===== config.mk =====
export PLATFORM = asap7
export DESIGN_NAME = tpu_load_sequencer_flat
export DESIGN_NICKNAME = d
export VERILOG_FILES = /design/src/rtl/tpu_load_sequencer_if.sv /design/src/rtl/tpu_load_sequencer.sv /design/src/flat_wrapper.sv
export SDC_FILE = /design/constraint.sdc
export NUM_CORES = 1
export LEC_CHECK = 0
export BUFFER_PORTS_ARGS = -buffer_cell BUFx2_ASAP7_75t_R
export CORE_ASPECT_RATIO = 0.9
export CORE_MARGIN = 1.2
export CORE_UTILIZATION = 62
export CORNER = TC
export CTS_CLUSTER_SIZE = 12
export DETAILED_ROUTE_END_ITERATION = 7
export GPL_TIMING_DRIVEN = 0
export PLACE_DENSITY = 0.86
export SYNTH_ARGS = -nofsm -noshare
export SYNTH_HDL_FRONTEND = slang
export SYNTH_SLANG_ARGS = --single-unit

===== constraint.sdc =====
# times in ps, capacitances in fF
create_clock -name clk -period 400 [get_ports clk]
set_clock_uncertainty 10 [all_clocks]
set_input_delay 60 -clock clk [delete_from_list [all_inputs] [get_ports clk]]
set_output_delay 60 -clock clk [all_outputs]
set_load 0.5 [all_outputs]

===== src/rtl/tpu_load_sequencer_if.sv =====
// Byte-pair valid/ready channel from the host/SPI side into the TPU load sequencer.
interface tpu_load_sequencer_if #(
  parameter int unsigned D_W = 8
);
  logic [D_W-1:0] byte_x;
  logic [D_W-1:0] byte_y;
  logic           byte_valid;
  logic           byte_ready;

  modport master (output byte_x, output byte_y, output byte_valid, input byte_ready);
  modport slave  (input byte_x, input byte_y, input byte_valid, output byte_ready);
endinterface


===== src/rtl/tpu_load_sequencer.sv =====
// Serializes N*N host byte pairs LSB-first into the TPU input stage, then runs init/compute/done.
// Optional recompute-on-loaded-operands path enabled by defining TPU_SEQ_RERUN_EN.
module tpu_load_sequencer #(
  parameter int unsigned D_W         = 8,
  parameter int unsigned N           = 2,
  parameter int unsigned COMPUTE_CYC = 3 * N + 2
) (
  input  logic                  clk,
  input  logic                  rst,
  input  logic                  start,
  input  logic                  rerun,
  tpu_load_sequencer_if.slave   host,
  output logic                  load_en,
  output logic                  data_in_x,
  output logic                  data_in_y,
  output logic                  init,
  output logic                  busy,
  output logic                  done,
  output logic                  err
);
  localparam int unsigned PAIRS  = N * N;
  localparam int unsigned BYTE_W = $clog2(PAIRS + 1);
  localparam int unsigned BIT_W  = (D_W > 1) ? $clog2(D_W) : 1;
  localparam int unsigned CYC_W  = $clog2(COMPUTE_CYC + 1);

  typedef enum logic [2:0] {
    S_IDLE, S_FETCH, S_LEAD, S_SHIFT, S_TAIL, S_INIT, S_COMPUTE, S_ERR
  } state_t;

  state_t            state, state_n;
  logic [D_W-1:0]    shift_x, shift_y, shift_x_n, shift_y_n;
  logic [BYTE_W-1:0] byte_cnt, byte_cnt_n;
  logic [BIT_W-1:0]  bit_cnt, bit_cnt_n;
  logic [CYC_W-1:0]  cyc_cnt, cyc_cnt_n;
  logic              load_en_d, data_x_d, data_y_d, init_d, busy_d, done_d, err_d;
  logic              last_bit, more_bytes, handshake;

  assign last_bit   = (bit_cnt == BIT_W'(D_W - 1));
  assign more_bytes = (byte_cnt < BYTE_W'(PAIRS - 1));

  // Ready is the only combinational output: FETCH, or the last bit of a non-final pair.
  assign host.byte_ready = (state == S_FETCH) || ((state == S_SHIFT) && last_bit && more_bytes);
  assign handshake       = host.byte_ready && host.byte_valid;

`ifndef TPU_SEQ_RERUN_EN
  logic unused_rerun;
  assign unused_rerun = rerun;
`endif

  always_ff @(posedge clk) begin
    if (rst) state <= S_IDLE;
    else     state <= state_n;
  end

  always_comb begin
    state_n = state;
    unique case (state)
      S_IDLE: begin
        if (start) state_n = S_FETCH;
`ifdef TPU_SEQ_RERUN_EN
        else if (rerun) state_n = S_INIT;
`endif
      end
      S_FETCH:   if (handshake) state_n = S_LEAD;
      S_LEAD:    state_n = S_SHIFT;
      S_SHIFT: begin
        if (last_bit) begin
          if (!more_bytes)           state_n = S_TAIL;
          else if (!host.byte_valid) state_n = S_ERR;
        end
      end
      S_TAIL:    state_n = S_INIT;
      S_INIT:    state_n = S_COMPUTE;
      // Leaving on the count of 2 puts done exactly COMPUTE_CYC cycles after init.
      S_COMPUTE: if (cyc_cnt <= CYC_W'(2)) state_n = S_IDLE;
      S_ERR:     state_n = S_ERR;
      default:   state_n = S_IDLE;
    endcase
  end

  // Shift registers and counters, next values.
  always_comb begin
    shift_x_n  = shift_x;
    shift_y_n  = shift_y;
    byte_cnt_n = byte_cnt;
    bit_cnt_n  = bit_cnt;
    cyc_cnt_n  = cyc_cnt;
    unique case (state)
      S_FETCH: begin
        if (handshake) begin
          shift_x_n  = host.byte_x;
          shift_y_n  = host.byte_y;
          byte_cnt_n = '0;
          bit_cnt_n  = '0;
        end
      end
      S_SHIFT: begin
        shift_x_n = shift_x >> 1;
        shift_y_n = shift_y >> 1;
        bit_cnt_n = last_bit ? '0 : bit_cnt + BIT_W'(1);
        if (handshake) begin
          shift_x_n  = host.byte_x;
          shift_y_n  = host.byte_y;
          byte_cnt_n = byte_cnt + BYTE_W'(1);
        end
      end
      S_INIT:    cyc_cnt_n = CYC_W'(COMPUTE_CYC);
      S_COMPUTE: cyc_cnt_n = cyc_cnt - CYC_W'(1);
      default: ;
    endcase
  end

  // Outputs are decoded from the upcoming state so the registers line up with it.
  always_comb begin
    load_en_d = (state_n == S_LEAD) || (state_n == S_SHIFT);
    data_x_d  = (state_n == S_SHIFT) && shift_x_n[0];
    data_y_d  = (state_n == S_SHIFT) && shift_y_n[0];
    init_d    = (state_n == S_INIT);
    busy_d    = (state_n != S_IDLE) && (state_n != S_ERR);
    done_d    = (state == S_COMPUTE) && (state_n == S_IDLE);
    err_d     = (state_n == S_ERR);
  end

  always_ff @(posedge clk) begin
    if (rst) begin
      shift_x   <= '0;
      shift_y   <= '0;
      byte_cnt  <= '0;
      bit_cnt   <= '0;
      cyc_cnt   <= '0;
      load_en   <= 1'b0;
      data_in_x <= 1'b0;
      data_in_y <= 1'b0;
      init      <= 1'b0;
      busy      <= 1'b0;
      done      <= 1'b0;
      err       <= 1'b0;
    end else begin
      shift_x   <= shift_x_n;
      shift_y   <= shift_y_n;
      byte_cnt  <= byte_cnt_n;
      bit_cnt   <= bit_cnt_n;
      cyc_cnt   <= cyc_cnt_n;
      load_en   <= load_en_d;
      data_in_x <= data_x_d;
      data_in_y <= data_y_d;
      init      <= init_d;
      busy      <= busy_d;
      done      <= done_d;
      err       <= err_d;
    end
  end
endmodule


===== src/flat_wrapper.sv =====
// flat-port wrapper written by rule: the top's interface ports become plain ports
module tpu_load_sequencer_flat 
#(
  parameter int unsigned D_W         = 8,
  parameter int unsigned N           = 2,
  parameter int unsigned COMPUTE_CYC = 3 * N + 2
)
  (clk, rst, start, rerun, load_en, data_in_x, data_in_y, init, busy, done, err, host_byte_x, host_byte_y, host_byte_valid, host_byte_ready);
  tpu_load_sequencer_if #(.D_W(D_W)) host_i ();
  input  logic clk;
  input  logic rst;
  input  logic start;
  input  logic rerun;
  output logic load_en;
  output logic data_in_x;
  output logic data_in_y;
  output logic init;
  output logic busy;
  output logic done;
  output logic err;
  input wire logic [$bits(host_i.byte_x)-1:0] host_byte_x;
  input wire logic [$bits(host_i.byte_y)-1:0] host_byte_y;
  input wire logic [$bits(host_i.byte_valid)-1:0] host_byte_valid;
  output wire logic [$bits(host_i.byte_ready)-1:0] host_byte_ready;
  assign host_i.byte_x = host_byte_x;
  assign host_i.byte_y = host_byte_y;
  assign host_i.byte_valid = host_byte_valid;
  assign host_byte_ready = host_i.byte_ready;
  tpu_load_sequencer #(.D_W(D_W), .N(N), .COMPUTE_CYC(COMPUTE_CYC)) u_core (.clk(clk), .rst(rst), .start(start), .rerun(rerun), .host(host_i), .load_en(load_en), .data_in_x(data_in_x), .data_in_y(data_in_y), .init(init), .busy(busy), .done(done), .err(err));
endmodule

== Word level (Yosys, flattened, before mapping) ==
Cells that the tools add are included.
W data, S select, Z words.

* Register bits: 36
* Bits of input ports: 21
* Output and inout bits: 8
* Logic and storage cells: 70

* Add/sub/neg operators: 3
* Order comparisons: 2
* Equality and inequality tests: 15
* Muxes and demuxes: 19
* Reductions and logical operators: 16

{| class="wikitable"
|+ Operator list
! kind !! number
|-
| $mux W8 || 4
|-
| $pmux W8 S2 || 2
|-
| $mux W3 || 9
|-
| $pmux W3 S8 || 1
|-
| $eq A3 B3 Y1 const B || 7
|-
| $eq A3 B2 Y1 const B || 4
|-
| $pmux W3 S2 || 2
|-
| $pmux W4 S2 || 1
|-
| $logic_and A1 B1 Y1 || 7
|-
| $add A3 B1 Y3 const B || 2
|-
| $logic_not A3 Y1 || 2
|-
| $le A4 B2 Y1 const B || 1
|-
| $ne A2 B1 Y1 const B || 2
|-
| $reduce_bool A2 Y1 || 2
|-
| $sub A4 B1 Y4 const B || 1
|-
| $eq A3 B1 Y1 const B || 1
|-
| $lt A3 B2 Y1 const B || 1
|-
| $ne A3 B3 Y1 const B || 1
|-
| $reduce_and A3 Y1 || 1
|-
| $reduce_bool A3 Y1 || 1
|-
| $logic_or A1 B1 Y1 || 2
|-
| $reduce_and A2 Y1 || 1
|}

== Depth between registers and ports, before layout ==
Gate-level depths: netlist (run 1).

* Word-level depth: 9
* Gate-level depth with buffers: 7
* Depth with buffers taken out: 5

== Least setup slack after synthesis (run 1) ==
No wires, ideal clock.

* Path kind: reg-to-reg
* Start: register u_core.state[0]
* End: register u_core.shift_x[3]
* Library setup time: 20.4 ps
* Arrival: 237.7 ps
* Data required time: 369.6 ps
* Path slack: 131.8 ps
* Cell stages (with the launch flop): 8
* Clock period less this slack: 268.2 ps
* Path through: DFFHQNx1 > INVx3 > AND4x1 > BUFx2 > AOI21x1 > BUFx6f > OA211x2 > AOI211x1

* Word-level cells in the longest chain between the ends: 7

{| class="wikitable"
|+ Ends and longest elaborated chain
! element !! line !! text
|-
| from (decl) || tpu_load_sequencer.sv:30 || <nowiki>state_t state, state_n;</nowiki>
|-
| from (signal assigned) || tpu_load_sequencer.sv:52 || <nowiki>else state <= state_n;</nowiki>
|-
| $eq A3 B2 Y1 || tpu_load_sequencer.sv:42, tpu_load_sequencer.sv:88 ||
|-
| $logic_and A1 B1 Y1 (2 in a row) || tpu_load_sequencer.sv:42 || <nowiki>assign host.byte_ready = (state == S_FETCH) || ((state == S_SHIFT) && last_bit && more_bytes);</nowiki>
|-
| $logic_or A1 B1 Y1 || tpu_load_sequencer.sv:42 ||
|-
| $logic_and A1 B1 Y1 || tpu_load_sequencer.sv:43 || <nowiki>assign handshake = host.byte_ready && host.byte_valid;</nowiki>
|-
| $mux W8 or $ne A2 B1 Y1 (tied branches) || -- ||
|-
| $pmux W8 S2 or $reduce_and A2 Y1 (tied branches) || -- ||
|-
| to (signal assigned) || tpu_load_sequencer.sv:139 || <nowiki>shift_x <= shift_x_n;</nowiki>
|-
| to (decl) || tpu_load_sequencer.sv:31 || <nowiki>logic [D_W-1:0] shift_x, shift_y, shift_x_n, shift_y_n;</nowiki>
|}

Several ways; a longest one is shown, not always the timed one.
A chain may end at the register's enable or synchronous reset.

== Worst setup path in the final report (run 1) ==
* Start: register u_core.state[2]
* End: output port host_byte_ready

* Word-level cells in the longest chain between the ends: 4

{| class="wikitable"
|+ Ends and longest elaborated chain
! element !! line !! text
|-
| $eq A3 B2 Y1 || tpu_load_sequencer.sv:42 ||
|-
| $logic_and A1 B1 Y1 (2 in a row) || tpu_load_sequencer.sv:42 ||
|-
| $logic_or A1 B1 Y1 (*) || tpu_load_sequencer.sv:42 ||
|-
| to (decl) || flat_wrapper.sv:24 || <nowiki>output wire logic [$bits(host_i.byte_ready)-1:0] host_byte_ready;</nowiki>
|}

Every way passes the cells marked *; elsewhere a longest branch is shown, timed or not.

==> run_results.csv, run 1 <==
group,metric,value,unit
drt,avgRoutedWirePerCell,1.64,microns
final_layout,fin_util,0.754,
final_layout,layout-drive-gt1-share,0.401,
clock_tree,insertion_delay,52,ps
timing,max_freq,2990,MHz
synth,ys_seq_area_frac,0.390,
min_path,hold_class,"input pin to register",
synth,synthTopCellsByArea,"DFFHQNx1, OR3x1, OA21x2, INVx1, OA211x2",
synth,syn_avg_cell_area,0.126,sq um
drt,dr.pass1.iters,4,
clock_tree,htree_levels,2,
timing,rsz0062_at_grt,"false",
pwr,pwr_density_cell,7150,nW/um^2
final_layout,synthToLayoutAreaGrowth,14.3,%
synth,synthXorXnorAreaFrac,0.0119,
timing,setup_viol,0,
synth,yosys.area_share.adder,0,
clock_tree,post_cts.repair.setup_buffers,0,
synth,yosysWarnings,1,
timing,slew_headroom,0.806,
placed_design,placed_area,30.1,sq um
pwr,swShare,0.277,
pwr,power.switching,0.0000609,W
drt,drtAntennaViolNets,0,
drt,via_count,2016,
global_route,gr-total-overflow,0,
clock_tree,cts_tree,"built",
final_layout,final_cell_mix,"BUFx2, DFFHQNx1, INVx1",
pwr,total_power,0.000220,W
clock_tree,cts_buffer_depth,2,
drt,routed_via_density,6.93,
worst_setup_path,r2r_slack,106,ps
global_route,grt_pass1_vias,1750,
final_layout,layoutNonFillerInstCount,291,
pwr,p_clk_frac,0.254,
synth,syn_area,26.9,sq um
worst_setup_path,worst-path-max-fanout,10,
timing,tns,0,ps
die,initial_core_util,0.660,
pwr,p_int,0.000159,W
timing,finalMaxSlewViolations,0,
placed_design,dp_hpwl,347,microns
run,maxCapViolCount,0,
final_layout,n_antenna_cell,0,
synth,synthSimpleGateAreaFrac,0.252,
die,rows,22,
worst_setup_path,critPathArrivalTime,264,ps
synth,synth_cells,213,
synth,synth-compound-area-share,0.252,
worst_setup_path,cp-end-kind,"output port",
synth,synth_flop_cell,"DFFHQNx1",
worst_setup_path,startpoint_type,"register",
pwr,combPwrFrac,0.204,
pwr,p_leak,28.0,nW
final_layout,design_area,30.7,sq um
synth,yosys.area.top_type,"DFFHQNx1",
placed_design,place.gp.congestion,0.537,
die,core_area,40.7,sq um
worst_setup_path,crit_required,330,ps
synth,ys_ff_latch,36,
run_status,outcome,"finished clean",
worst_setup_path,worstSetupPathType,"register to output port",
timing,fin_crit,334,ps
worst_setup_path,crit_start,"u_core.state[2]$_SDFF_PP0_",
pwr,seq_power_share,0.542,
synth,yosys.cell_types.count,33,
drt,drtIter0Drc,58,
placed_design,io_buffers,27,
timing,worst_pin_slew,62.0,ps
die,io-pin-count,29,
global_route,track_usage,0.0737,
synth,synth_comb_area_leader,"compound AO/OA/AOI/OAI gates",
clock_tree,cts_buffers,5,
clock_tree,clkTransAtPathRegs,33,ps
final_layout,nNetsFinal,268,
clock_tree,ctsHoldBuffers,0,
die,die-area,80.8,sq um
final_layout,filler_cell_count,236,
placed_design,place_inst,284,
global_route,grt_max_degree,11,
final_layout,layout_commonest_cell,"BUFx2",
die,die_y,8.65,microns
clock_tree,cts_resized,0,
min_path,min_from,"host_byte_y[7]",
clock_tree,cts_sinks,36,
pwr,ir_drop,2.48,mV
synth,synth_fp_nets,234,
drt,wirelength,478,microns
worst_setup_path,worstReg2RegStart,"u_core.state[0]$_SDFF_PP0_",
synth,synth_top_cell_area_share,0.390,
timing,hold_viol,0,
drt,drc,0,
timing,period_share,0.835,
clock_tree,cts_root_buffer,"BUFx2",
die,fp.dieW,9.34,microns
synth,async_flop_share,0,
global_route,grt_pass1_wl,769,microns
through the flow:
step / setup slack, ps / hold WS (ps)
3_3_place_gp: 115 / 47.3
2_1_floorplan: 132 / 45.5
5_1_grt: 55.2 / 26.7
4_1_cts: 66.9 / 28.7
6_report: 66.0 / 29.0
3_5_place_dp: 113 / 46.8
path summary, 6_finish.rpt:
| kind | to | cells past startpoint |
|---|---|---|
| worst max-delay path | host_byte_ready | 5 |
| worst min-delay path | u_core.shift_y[7]$_SDFFE_PP0P_ | 3 |
| worst max register to register | u_core.shift_x[5]$_SDFFE_PP0P_ | 7 |
| worst min register to register | u_core.shift_x[5]$_SDFFE_PP0P_ | 1 |
registers in the layout, indices dropped and copies added, names as in the netlist:
name / flops
u_core.bit_cnt: 3
u_core.busy: 1
u_core.byte_cnt: 3
u_core.cyc_cnt: 4
u_core.data_in_x: 1
u_core.data_in_y: 1
u_core.done: 1
u_core.err: 1
u_core.init: 1
u_core.load_en: 1
u_core.shift_x: 8
u_core.shift_y: 8
u_core.state: 3
synth_stat cells, drive strengths merged, types with 2 or more instances:
cell type  instances
INV               33
AOI211             5
OA211             12
AND3               5
AND2              12
OR2                7
OAI22              2
AO22               3
AND5               2
AO21               9
OA21              14
OR3               17
NAND2              6
DFFHQN            36
OR4                3
AND4               5
XNOR2              2
OA222              2
BUF               12
AOI21              5
NOR2              15
metal layers:
layer | vias to the layer above | routed length (microns) | global-route usage
M6 | 0 | 0 | 0
M4 | 19 | 56 | 0.0252
M3 | 148 | 214 | 0.136
M5 | 0 | 16 | 0.0249
M1 | 798 | - | -
M7 | - | 0 | 0
M2 | 1051 | 192 | 0.174
critical path: stages, from the launching register on:
cell      delay (ps)
DFFHQNx1          68
BUFx6f            29
INVx1             24
OR4x1             50
OAI22x1           19
BUFx2             21
power groups by stage:
| stage | combinational, W | clock [W] | sequential, W |
|---|---|---|---|
| final | 0.0000449 | 0.0000558 | 0.000119 |
| after global placement | 0.0000445 | 0 | 0.000124 |
| after detailed placement | 0.0000448 | 0 | 0.000124 |
| after floorplan | 0.0000359 | 0 | 0.000123 |
| after CTS | 0.0000449 | 0.0000557 | 0.000119 |
| after global routing | 0.0000471 | 0.0000594 | 0.000119 |
cells by family after synthesis:
kind of cell	after synthesis
AOI/OAI and AO/OA	57
DFF	36
buffers and inverters	45
xor gates and xnor gates	2
and+or+nand+nor	73
area by class of cell:
class / instances / area (sq um) / share of cell area
sequential: 36 / 10.5 / 0.342
buffer: 12 / 1.05 / 0.0342
multi-input combinational: 132 / 13.9 / 0.451
clock buffer: 7 / 0.598 / 0.0194
inverter: 33 / 1.47 / 0.0479
timing repair buffer: 27 / 1.97 / 0.0640
tap: 44 / 1.28 / 0.0417
(Power assumes the default switching activity.)
==> run 2: changes to the inputs <==
--- a/config.mk
+++ b/config.mk
@@ -8,12 +8,12 @@
 export BUFFER_PORTS_ARGS = -buffer_cell BUFx2_ASAP7_75t_R
 export CORE_ASPECT_RATIO = 0.9
 export CORE_MARGIN = 1.2
-export CORE_UTILIZATION = 62
+export CORE_UTILIZATION = 57
 export CORNER = TC
 export CTS_CLUSTER_SIZE = 12
 export DETAILED_ROUTE_END_ITERATION = 7
 export GPL_TIMING_DRIVEN = 0
-export PLACE_DENSITY = 0.86
+export PLACE_DENSITY = 0.81
 export SYNTH_ARGS = -nofsm -noshare
 export SYNTH_HDL_FRONTEND = slang
 export SYNTH_SLANG_ARGS = --single-unit
==> constraint.sdc (replaced) <==
# times in ps, capacitances in fF
create_clock -name clk -period 325 [get_ports clk]
set_clock_uncertainty 10 [all_clocks]
set_input_delay 48.75 -clock clk [delete_from_list [all_inputs] [get_ports clk]]
set_output_delay 48.75 -clock clk [all_outputs]
set_load 0.5 [all_outputs]
==> run_results.csv, run 2 (same netlist as run 1, synthesis figures left out) <==
group,metric,value,unit
worst_setup_path,crit_slowest_cell,"DFFHQNx1",
die,die_y,8.92,microns
pwr,seq_power_share,0.525,
drt,drtIter0Drc,53,
die,rows,23,
worst_setup_path,critical_path.cell_chain,"BUFx6f -> INVx2 -> OR4x1 -> OAI22x1 -> BUFx2",
die,fp.dieW,9.64,microns
placed_design,dp_hpwl,339,microns
worst_setup_path,critical-path-max-stage-delay,69,ps
clock_tree,cts_sinks,36,
final_layout,multi_input_area,13.9,sq um
global_route,grt_pass1_vias,1809,
drt,wl_m2,188,microns
drt,wirelength,461,microns
pwr,combPwrFrac,0.199,
timing,finalMaxSlewViolations,0,
global_route,track_usage,0.0709,
placed_design,place.gp.congestion,0.516,
worst_setup_path,worst-path-max-fanout,10,
clock_tree,cts_root_buffer,"BUFx2",
clock_tree,cts_buffer_depth,2,
final_layout,n_antenna_cell,0,
timing,period_share,0.964,
run,maxCapViolCount,0,
drt,routed_via_density,6.62,
die,initial_core_util,0.603,
timing,max_freq,3190,MHz
global_route,gr-total-overflow,0,
drt,avgRoutedWirePerCell,1.56,microns
drt,dr.pass1.iters,3,
clock_tree,cts_buffers,5,
final_layout,final_cell_mix,"BUFx2, DFFHQNx1, INVx1",
final_layout,reg.largest.list,"u_core.shift_x (8), u_core.shift_y (8), u_core.cyc_cnt (4)",
final_layout,seq_area,10.5,sq um
worst_setup_path,cp-end-kind,"output port",
die,core_area,44.6,sq um
worst_setup_path,crit_family,"flip-flops",
worst_setup_path,critPathArrivalTime,254,ps
final_layout,nNetsFinal,270,
min_path,hold_class,"input pin to register",
die,die-area,85.9,sq um
worst_setup_path,startpoint_type,"register",
drt,via_count,1960,
timing,hold_viol,0,
worst_setup_path,critical_path_buf_inv_count,3,
final_layout,synthToLayoutAreaGrowth,15.7,%
drt,wl_m4,46,microns
timing,tns,0,ps
timing,worst_pin_slew,60.8,ps
pwr,swShare,0.277,
timing,slew_headroom,0.810,
pwr,p_int,0.000201,W
clock_tree,cts_tree,"built",
drt,drc,0,
run_status,outcome,"finished clean",
clock_tree,insertion_delay,53,ps
placed_design,io_buffers,27,
final_layout,layout_commonest_cell,"BUFx2",
clock_tree,htree_levels,2,
pwr,ir_drop,3.05,mV
worst_setup_path,crit_required,266,ps
final_layout,filler_cell_count,247,
timing,fin_crit,313,ps
drt,route.m3.wl,208,microns
final_layout,layout-drive-gt1-share,0.412,
timing,rsz0062_at_grt,"false",
pwr,p_leak,28.6,nW
placed_design,place_inst,286,
pwr,power.switching,0.0000772,W
global_route,grt_max_degree,12,
final_layout,layoutNonFillerInstCount,296,
worst_setup_path,worstSetupPathType,"register to output port",
pwr,p_clk_frac,0.276,
drt,drtAntennaViolNets,0,
global_route,grt_pass1_wl,779,microns
pwr,pwr_density_cell,8960,nW/um^2
timing,setup_viol,0,
clock_tree,clkTransAtPathRegs,36,ps
die,io-pin-count,29,
run 2: cell type report:
type | instances | area share
clock buffers | 7 | 0.0206
plain buffers | 12 | 0.0338
clock inverters | 1 | 0.00234
repair buffers | 29 | 0.0689
multi-input cells | 132 | 0.446
flip-flops and latches | 36 | 0.338
inverters | 33 | 0.0478
well taps | 46 | 0.0431
run 2: power groups by stage:
stage | registers (W) | clock network (W) | logic [W]
after floorplan | 0.000152 | 0 | 0.0000442
after global routing | 0.000146 | 0.0000815 | 0.0000588
final | 0.000146 | 0.0000769 | 0.0000555
after detailed placement | 0.000152 | 0 | 0.0000550
after global placement | 0.000152 | 0 | 0.0000548
after CTS | 0.000146 | 0.0000774 | 0.0000551
run 2: worst min-delay path, delay by kind of cell:
family	cells	cell delay, ps
buffers and inverters	2	21
AO/OA/AOI/OAI	2	28
run 2: repair_timing:
action                                  in CTS  in global routing
endpoints found under the setup margin       0                  1
hold endpoints to repair                     0                  0
resized for setup                            0                  1
setup buffers                                0                  2
hold buffers                                 0                  0
run 2: path summary, 6_finish.rpt:
check                                       from  cells after the start                             end  slack (ps)
setup / recovery      u_core.state[2]$_SDFF_PP0_                      5                 host_byte_ready          12
hold / removal                    host_byte_y[2]                      4  u_core.shift_y[2]$_SDFFE_PP0P_          16
setup reg to reg      u_core.state[0]$_SDFF_PP0_                      7  u_core.shift_x[5]$_SDFFE_PP0P_          30
hold reg to reg   u_core.shift_x[3]$_SDFFE_PP0P_                      1  u_core.shift_x[3]$_SDFFE_PP0P_          47
run 2: stage by stage:
| step | util | power, W | hold WS [ps] | setup slack (ps) | cell area [sq um] |
|---|---|---|---|---|---|
| global placement | 0.677 | 0.000207 | 47.3 | 39.2 | 30.2 |
| finish | 0.697 | 0.000279 | 16.4 | 11.8 | 31.1 |
| CTS | 0.693 | 0.000279 | 15.7 | 2.34 | 30.9 |
| detailed placement | 0.677 | 0.000207 | 47.1 | 38.5 | 30.2 |
| global route | 0.697 | 0.000287 | 13.0 | 0.230 | 31.1 |
| floorplan | - | 0.000196 | 45.5 | 56.8 | 26.9 |
run 2: per-layer routing:
layer | up-vias | track usage | part of all wire
M3 | 91 | 0.127 | 0.45
M5 | 0 | 0.0246 | 0.037
M2 | 1043 | 0.170 | 0.41
M1 | 803 | - | -
M7 | - | 0 | 0
M4 | 23 | 0.0263 | 0.10
M6 | 0 | 0 | 0
